==> src/rtl/serial_subtractor_pkg.sv <==
// Shared constants for the digit-serial add/subtract unit: state encoding,
// operation modes and the step-counter width helper.
package serial_subtractor_pkg;

  localparam logic [1:0] ST_IDLE = 2'd0;
  localparam logic [1:0] ST_RUN  = 2'd1;
  localparam logic [1:0] ST_DONE = 2'd2;

  localparam logic MODE_SUB = 1'b0;
  localparam logic MODE_ADD = 1'b1;

  // A single-step operation still needs a 1-bit counter.
  function automatic int cntWidth(input int steps);
    return (steps <= 2) ? 1 : $clog2(steps);
  endfunction

endpackage

==> src/rtl/serial_subtractor_digit_fs.sv <==
// Combinational DIGIT-bit ripple slice: a chain of per-bit full adder /
// full subtractor cells sharing one carry/borrow chain.
module digit_fs
  import serial_subtractor_pkg::*;
#(
  parameter int DIGIT = 1
) (
  input  logic [DIGIT-1:0] a_dig,
  input  logic [DIGIT-1:0] b_dig,
  input  logic             mode,
  input  logic             cin,
  output logic [DIGIT-1:0] res,
  output logic             cout
);

  logic [DIGIT:0] chain;

  assign chain[0] = cin;

  for (genvar i = 0; i < DIGIT; i++) begin : gCell
    logic x;
    assign x      = a_dig[i] ^ b_dig[i];
    assign res[i] = x ^ chain[i];
    // Sum and difference bits are identical; only the chain term differs.
    assign chain[i+1] = (mode == MODE_ADD)
                        ? ((a_dig[i] & b_dig[i]) | (x & chain[i]))
                        : ((~a_dig[i] & b_dig[i]) | (~x & chain[i]));
  end

  assign cout = chain[DIGIT];

endmodule

==> src/rtl/serial_subtractor.sv <==
// Digit-serial add/subtract unit: DIGIT bits per clock, LSD first, with a
// start/busy/done handshake and registered result, borrow/carry and zero flag.
//
//   state   | meaning
//   IDLE    | waiting for start; result outputs hold last completion
//   RUN     | one digit per edge through the slice
//   DONE    | one-cycle done pulse, then back to IDLE
module serial_subtractor
  import serial_subtractor_pkg::*;
#(
  parameter int WIDTH = 8,
  parameter int DIGIT = 1
) (
  input  logic             clk,
  input  logic             rst,
  input  logic             start,
  input  logic             mode,
  input  logic [WIDTH-1:0] a,
  input  logic [WIDTH-1:0] b,
  input  logic             bin,
  output logic             busy,
  output logic             done,
  output logic [WIDTH-1:0] d,
  output logic             bout,
  output logic             zero
);

  localparam int STEPS = WIDTH / DIGIT;
  localparam int CW    = cntWidth(STEPS);
  localparam logic [CW-1:0] LAST = CW'(STEPS - 1);

  if (WIDTH % DIGIT != 0) begin : gBadDigit
    $error("serial_subtractor: WIDTH must be a multiple of DIGIT");
  end

  logic [1:0]       state;
  logic [WIDTH-1:0] aSh;
  logic [WIDTH-1:0] bSh;
  logic             modeR;
  logic             br;
  logic [CW-1:0]    cnt;
  logic [DIGIT-1:0] sliceRes;
  logic             sliceCout;
  logic [WIDTH-1:0] accNext;

  digit_fs #(.DIGIT(DIGIT)) uSlice (
    .a_dig (aSh[DIGIT-1:0]),
    .b_dig (bSh[DIGIT-1:0]),
    .mode  (modeR),
    .cin   (br),
    .res   (sliceRes),
    .cout  (sliceCout)
  );

  // The partial result only needs to hold the digits already produced.
  if (DIGIT < WIDTH) begin : gAcc
    logic [WIDTH-DIGIT-1:0] acc;
    assign accNext = {sliceRes, acc};
    always_ff @(posedge clk or posedge rst) begin
      if (rst) begin
        acc <= '0;
      end else if (state == ST_RUN) begin
        acc <= accNext[WIDTH-1:DIGIT];
      end
    end
  end else begin : gNoAcc
    assign accNext = sliceRes;
  end

  always_ff @(posedge clk or posedge rst) begin
    if (rst) begin
      state <= ST_IDLE;
      aSh   <= '0;
      bSh   <= '0;
      modeR <= MODE_SUB;
      br    <= 1'b0;
      cnt   <= '0;
      d     <= '0;
      bout  <= 1'b0;
      zero  <= 1'b0;
    end else begin
      case (state)
        ST_IDLE: begin
          if (start) begin
            aSh   <= a;
            bSh   <= b;
            modeR <= mode;
            br    <= bin;
            cnt   <= '0;
            state <= ST_RUN;
          end
        end
        ST_RUN: begin
          aSh <= aSh >> DIGIT;
          bSh <= bSh >> DIGIT;
          br  <= sliceCout;
          cnt <= cnt + 1'b1;
          if (cnt == LAST) begin
            d     <= accNext;
            bout  <= sliceCout;
            zero  <= (accNext == '0);
            state <= ST_DONE;
          end
        end
        ST_DONE: state <= ST_IDLE;
        default: state <= ST_IDLE;
      endcase
    end
  end

  assign busy = (state == ST_RUN) || (state == ST_DONE);
  assign done = (state == ST_DONE);

endmodule

==> config.mk <==
export PLATFORM = ihp-sg13g2
export DESIGN_NAME = serial_subtractor
export DESIGN_NICKNAME = d
export VERILOG_FILES = /design/src/rtl/serial_subtractor_pkg.sv /design/src/rtl/serial_subtractor_digit_fs.sv /design/src/rtl/serial_subtractor.sv
export SDC_FILE = /design/constraint.sdc
export NUM_CORES = 1
export LEC_CHECK = 0
export BUFFER_PORTS_ARGS = -buffer_cell sg13g2_buf_2
export CELL_PAD_IN_SITES_DETAIL_PLACEMENT = 2
export CELL_PAD_IN_SITES_GLOBAL_PLACEMENT = 2
export CORE_ASPECT_RATIO = 1.75
export CORE_MARGIN = 22
export CORE_UTILIZATION = 35
export CTS_BUF_LIST = sg13g2_buf_4 sg13g2_buf_8
export DETAILED_ROUTE_END_ITERATION = 10
export HOLD_SLACK_MARGIN = 0.08
export MAX_ROUTING_LAYER = Metal4
export PLACE_DENSITY = 0.71
export REMOVE_ABC_BUFFERS = 1
export SYNTH_ARGS = -nofsm -noshare
export SYNTH_HDL_FRONTEND = slang
export SYNTH_HIERARCHICAL = 1
export SYNTH_SLANG_ARGS = --single-unit
==> constraint.sdc <==
create_clock -name clk -period 1.51 [get_ports clk]
set_clock_uncertainty 0.15 [all_clocks]
set_input_delay 0.151 -clock clk [delete_from_list [all_inputs] [get_ports clk]]
set_output_delay 0.151 -clock clk [all_outputs]
set_load 0.01 [all_outputs]
==> results.ini, run 1 <==
[final_layout]
drive_above_1_share_pct = 25.50
fin_cells = 200
num_antenna_cells = 0
nNetsFinal = 223
final_cell_mix = 50 x mux2_1, 40 x dfrbpq_1, 38 x buf_2, 22 x dlygate4sd3_1, 10 x o21ai_1
area_growth_pct = 19.81
fin_util_pct = 42.92
mostFrequentLayoutCell = mux2_1
final_area_um2 = 4104
n_fill_cell = 597
multi_input_area_um2 = 1228
final-seq-area_um2 = 1960

[detailed_routing]
detail_route.vias_per_cell = 5.965
vias = 1193
wire_per_inst_um = 31.83
dr.pass1.iters = 4
drc_errors = 0
routed_wirelength_mm = 6.366
first_iter_violations = 40
ant_nets = 0

[floorplanning]
start_util_pct = 35.83
tap_cells = 0
coreArea_um2 = 9562
die_x_um = 118.8
num_rows = 34
ios = 33
die_h_um = 174.9
dieArea_um2 = 20770

[logic_synthesis]
netlist_area_um2 = 3426
ys_seq_area_share_pct = 57.20
synthCells = 132
ys_types = 20
ys_seq_elements = 40
postSynthAreaPerCell_um2 = 25.95
yosys_warnings = 4

[placement]
post_dp_cell_area_um2 = 3614
dp_cells = 169
portBuffers = 32
dpl.hpwl_mm = 4.815
place_congestion = 0.6072

[global_routing]
grt_use_total_pct = 6.294
grt_max_degree = 9
antenna_found_initial = 0
grt_pass1_wl_mm = 9.885
grt_pass1_vias = 1404
grt_overflow = 0

[sta]
period_needed_ns = 1.390
timing.final.crit_share_pct = 92.03
max_freq_mhz = 719.6
hold_viol = 0
grt_setup_unrepaired = no
drv_fanout = 0
max_slew_margin_pct = 90.72
worst_slew_pin_slew_ns = 0.2328
setup_tns_ns = 0
slew_viol_final = 0
setup_viol = 0

[critical_path]
r2r-end = bSh[7]
critPathKind = register to register
start_kind = register
r2r_start = state[1]
cp-end-kind = register
path_delay_family = buffers and inverters
reg2reg_slack_ns = 0.12
crit_fanout = 8
slowest_delay_ns = 0.39
cp_data_required_time_ns = 1.47
crit_slowest_cell = dlygate4sd3_1
worst-r2r-cell-count = 4
path_cells = buf_1 -> nand3b_1 -> o21ai_1 -> dlygate4sd3_1
worst-path-buf-inv = 2
arrival_ns = 1.35

[hold_path]
whs_path_depth = 1
holdPathEnd = d[7]
hold_class = register to register
hp-start = d[7]

[clock_network]
clock_sinks = 40
cts_buffers = 9
htreeDepth = 3
clock_latency_ns = 0.22
cts_buffer_depth = 2
path_clk_slew_ns = 0.04
cts_setup_buffers = 0
cts_tree = built
cts_root_buf = buf_4

[power]
cellPowerDensity_nw_per_um2 = 990.7
finalPower_mw = 4.066
peakVddDrop_mv = 3.737
leakage_nw = 365.3

[status]
status = finished clean

[job]
maxCapViolCount = 0

-- cells in the mapped netlist --
cell	n	area (um2)
dfrbpq_1	40	1960
mux2_1	50	907.2
xnor2_1	3	43.55
buf_2	1	9.072
and2_1	2	18.14
xor2_1	1	14.52
nand3b_1	2	25.40
nand2b_1	1	9.072
buf_8	3	70.76
nor2_2	2	21.77
nand2b_2	1	14.52
inv_1	4	21.77
or2_1	1	9.072
buf_16	3	136.1
nor2_1	2	14.52
nor2b_1	2	18.14
nor4_1	2	21.77
nand4_1	1	10.89
o21ai_1	10	90.72
a21oi_1	1	9.072
-- state kept, by name, summed over array words and instances (netlist names) --
signal and flops:
bSh 8, zero 1, aSh 8, d 8, gAcc.acc 7, modeR 1, cnt 3, state 2
br 1, bout 1
-- worst max path at each step --
| stage | from | end | cells after the start |
|---|---|---|---|
| 4_1_cts | state[1] | aSh[7] | 4 |
| 6_report | state[1] | bSh[7] | 4 |
| 3_3_place_gp | state[1] | aSh[0] | 4 |
| 5_1_grt | state[1] | bSh[7] | 4 |
| 3_5_place_dp | state[0] | d[1] | 4 |
| 2_1_floorplan | rst | aSh[0] | 1 |
-- per-layer routing --
metal   vias up  routed length [um]  GRT usage, %
Metal5        -                   0             -
Metal4        0                   7             0
Metal3        2                2295         5.767
Metal2      555                4063         13.28
Metal1      636                   -             -
-- worst reg2reg max path, stage by stage (launching register included) --
cell and delay (ns):
dfrbpq_1 0.23, buf_1 0.17, nand3b_1 0.21, o21ai_1 0.12, dlygate4sd3_1 0.39
-- stage by stage --
step / worst slack, ns / hold slack [ns]
floorplan: 0.3047 / 0.1114
global placement: 0.3154 / 0.1574
detailed placement: 0.2868 / 0.1545
CTS: 0.1161 / 0.08887
global route: 0.06105 / 0.1771
finish: 0.1204 / 0.1693
-- final cells by class --
type	instances	share of cell area, %
Sequential cell	40	47.75
Multi-Input combinational cell	81	29.93
Timing Repair Buffer	66	18.61
Clock buffer	9	3.183
Inverter	4	0.5305
-- cells by family after synthesis --
family | after synthesis | synth area share, %
simple gates | 16 | 4.767
xor+xnor | 4 | 1.695
compound gates | 11 | 2.913
mux | 50 | 26.48
buf+inv | 11 | 6.939
flops | 40 | 57.20
-- report_power, final --
part           switching (mW)  total (mW)  internal (mW)
clock network           0.230       0.448          0.218
logic                   0.458        1.25          0.797
registers               0.242        2.36           2.12
total                   0.930        4.07           3.14
-- repair_timing --
action,CTS,global route
resized for setup,0,0
hold buffers,21,1
endpoints found under the hold margin,21,1
No activity file was read; power rests on OpenSTA's default activity.
==> run 2, diff against run 1 <==
- PLACE_DENSITY: 0.71 -> not set
- PLACE_DENSITY_LB_ADDON: not set -> 0.15
- REMOVE_ABC_BUFFERS: 1 -> not set
==> results.ini, run 2 (synthesis gave the netlist of run 1 again) <==
[power]
leakage_nw = 361.7
cellPowerDensity_nw_per_um2 = 977.3
peakVddDrop_mv = 4.008

[final_layout]
n_fill_cell = 613
mostFrequentLayoutCell = mux2_1
drive_above_1_share_pct = 23.27
multi_input_area_um2 = 1228
area_growth_pct = 19.76
largestRegisters = aSh (8), bSh (8), d (8)
final_cell_mix = 50 x mux2_1, 40 x dfrbpq_1, 34 x buf_2, 21 x dlygate4sd3_1, 12 x buf_1
nNetsFinal = 225
final-seq-area_um2 = 1960
num_antenna_cells = 0

[clock_network]
htreeDepth = 3
cts_buffers = 9
cts_resized = 0
cts_tree = built
cts_setup_buffers = 0
cts_buffer_depth = 2
path_clk_slew_ns = 0.04
clock_latency_ns = 0.23
clock_sinks = 40
cts_root_buf = buf_4

[critical_path]
setup.worst_path.end = bSh[7]
start_kind = register
cp_data_required_time_ns = 1.47
path_delay_family = buffers and inverters
crit_slowest_cell = dlygate4sd3_1
worst-path-buf-inv = 2
crit_path_start = state[1]
arrival_ns = 1.39
r2r-end = bSh[7]
crit_fanout = 8
cp-end-kind = register
cp_num_cells = 4
worst-r2r-cell-count = 4
critPathKind = register to register
r2r_start = state[1]
path_cells = buf_1 -> nand3b_1 -> o21ai_1 -> dlygate4sd3_1
reg2reg_slack_ns = 0.08
slowest_delay_ns = 0.39

[global_routing]
grt_pass1_wl_mm = 9.367
grt_overflow = 0
antenna_found_initial = 0
grt_pass1_vias = 1358
grt_use_total_pct = 5.938
grt_max_degree = 9

[sta]
worst_slew_pin_slew_ns = 0.2590
slew_viol_final = 0
max_slew_margin_pct = 89.67
period_needed_ns = 1.425
grt_setup_unrepaired = no
drv_fanout = 0
hold_viol = 0
setup_tns_ns = 0
setup_viol = 0
timing.final.crit_share_pct = 94.38
worst_slack_ns = 0.08481
max_freq_mhz = 701.7

[floorplanning]
num_rows = 34
dieArea_um2 = 20770
die_x_um = 118.8
die_h_um = 174.9
coreArea_um2 = 9562
ios = 33
tap_cells = 0
start_util_pct = 35.83

[detailed_routing]
dr.pass1.iters = 4
vias = 1168
detail_route.vias_per_cell = 5.782
routed_wirelength_mm = 5.868
first_iter_violations = 41
ant_nets = 0
wire_per_inst_um = 29.05
drc_errors = 0

[logic_synthesis]
syn_nets = 153

[placement]
dpl.hpwl_mm = 4.612
portBuffers = 32
dp_slack_ns = 0.2555
place_congestion = 0.6003

[status]
status = finished clean

[job]
maxCapViolCount = 0

[hold_path]
hold_class = primary input to register

[run 2: changes by cell type in the layout (fill, tap and decap cells not counted)]
cell / before / now
buf_1: 5 / 12
buf_2: 38 / 34
dlygate4sd3_1: 22 / 21
[run 2: final cells by class]
cell class	instances	share of cell area [%]
flip-flops and latches	40	47.77
multi-input cells	81	29.94
repair buffers	68	18.58
clock buffers	9	3.184
inverters	4	0.5307
[run 2: metrics by stage]
stage	hold slack [ns]	std cells	power [mW]	utilization, %	cell area (um2)
after detailed placement	0.1509	172	3.576	37.95	3629
after floorplan	0.1114	132	3.401	-	3426
final	0.1177	202	4.009	42.90	4102
after global placement	0.1524	172	3.515	37.95	3629
after global routing	0.1102	202	4.230	42.90	4102
after CTS	0.1141	202	4.066	42.90	4102
[run 2: report_power, final]
group	switching [mW]	internal [mW]	total, mW
Sequential	0.233	2.12	2.35
Clock	0.230	0.218	0.448
Combinational	0.433	0.775	1.21
Total	0.896	3.11	4.01
[run 2: how the worst min path moves through the flow]
stage           start     end  slack [ns]  cells after the start
5_1_grt         start   modeR        0.11                      3
2_1_floorplan    a[7]  aSh[7]        0.11                      2
4_1_cts         start   modeR        0.11                      3
3_3_place_gp   cnt[2]  cnt[2]        0.15                      2
3_5_place_dp   aSh[7]  aSh[7]        0.15                      2
6_report        start   modeR        0.12                      3
[run 2: repair_timing]
| action | in CTS | in global routing |
|---|---|---|
| hold endpoints to repair | 19 | 0 |
| hold buffers | 21 | 0 |
| setup endpoints to repair | 0 | 0 |
[run 2: layer usage]
metal | vias to the layer above | wire [um] | global-route usage (%)
Metal1 | 645 | - | -
Metal2 | 520 | 3566 | 11.98
Metal3 | 3 | 2293 | 5.854
Metal4 | 0 | 7 | 0
Metal5 | - | 0 | -
[run 2: worst register-to-register path, stage delays in order (launching register included)]
cell and delay [ns]:
dfrbpq_1 0.24, buf_1 0.17, nand3b_1 0.24, o21ai_1 0.13, dlygate4sd3_1 0.39
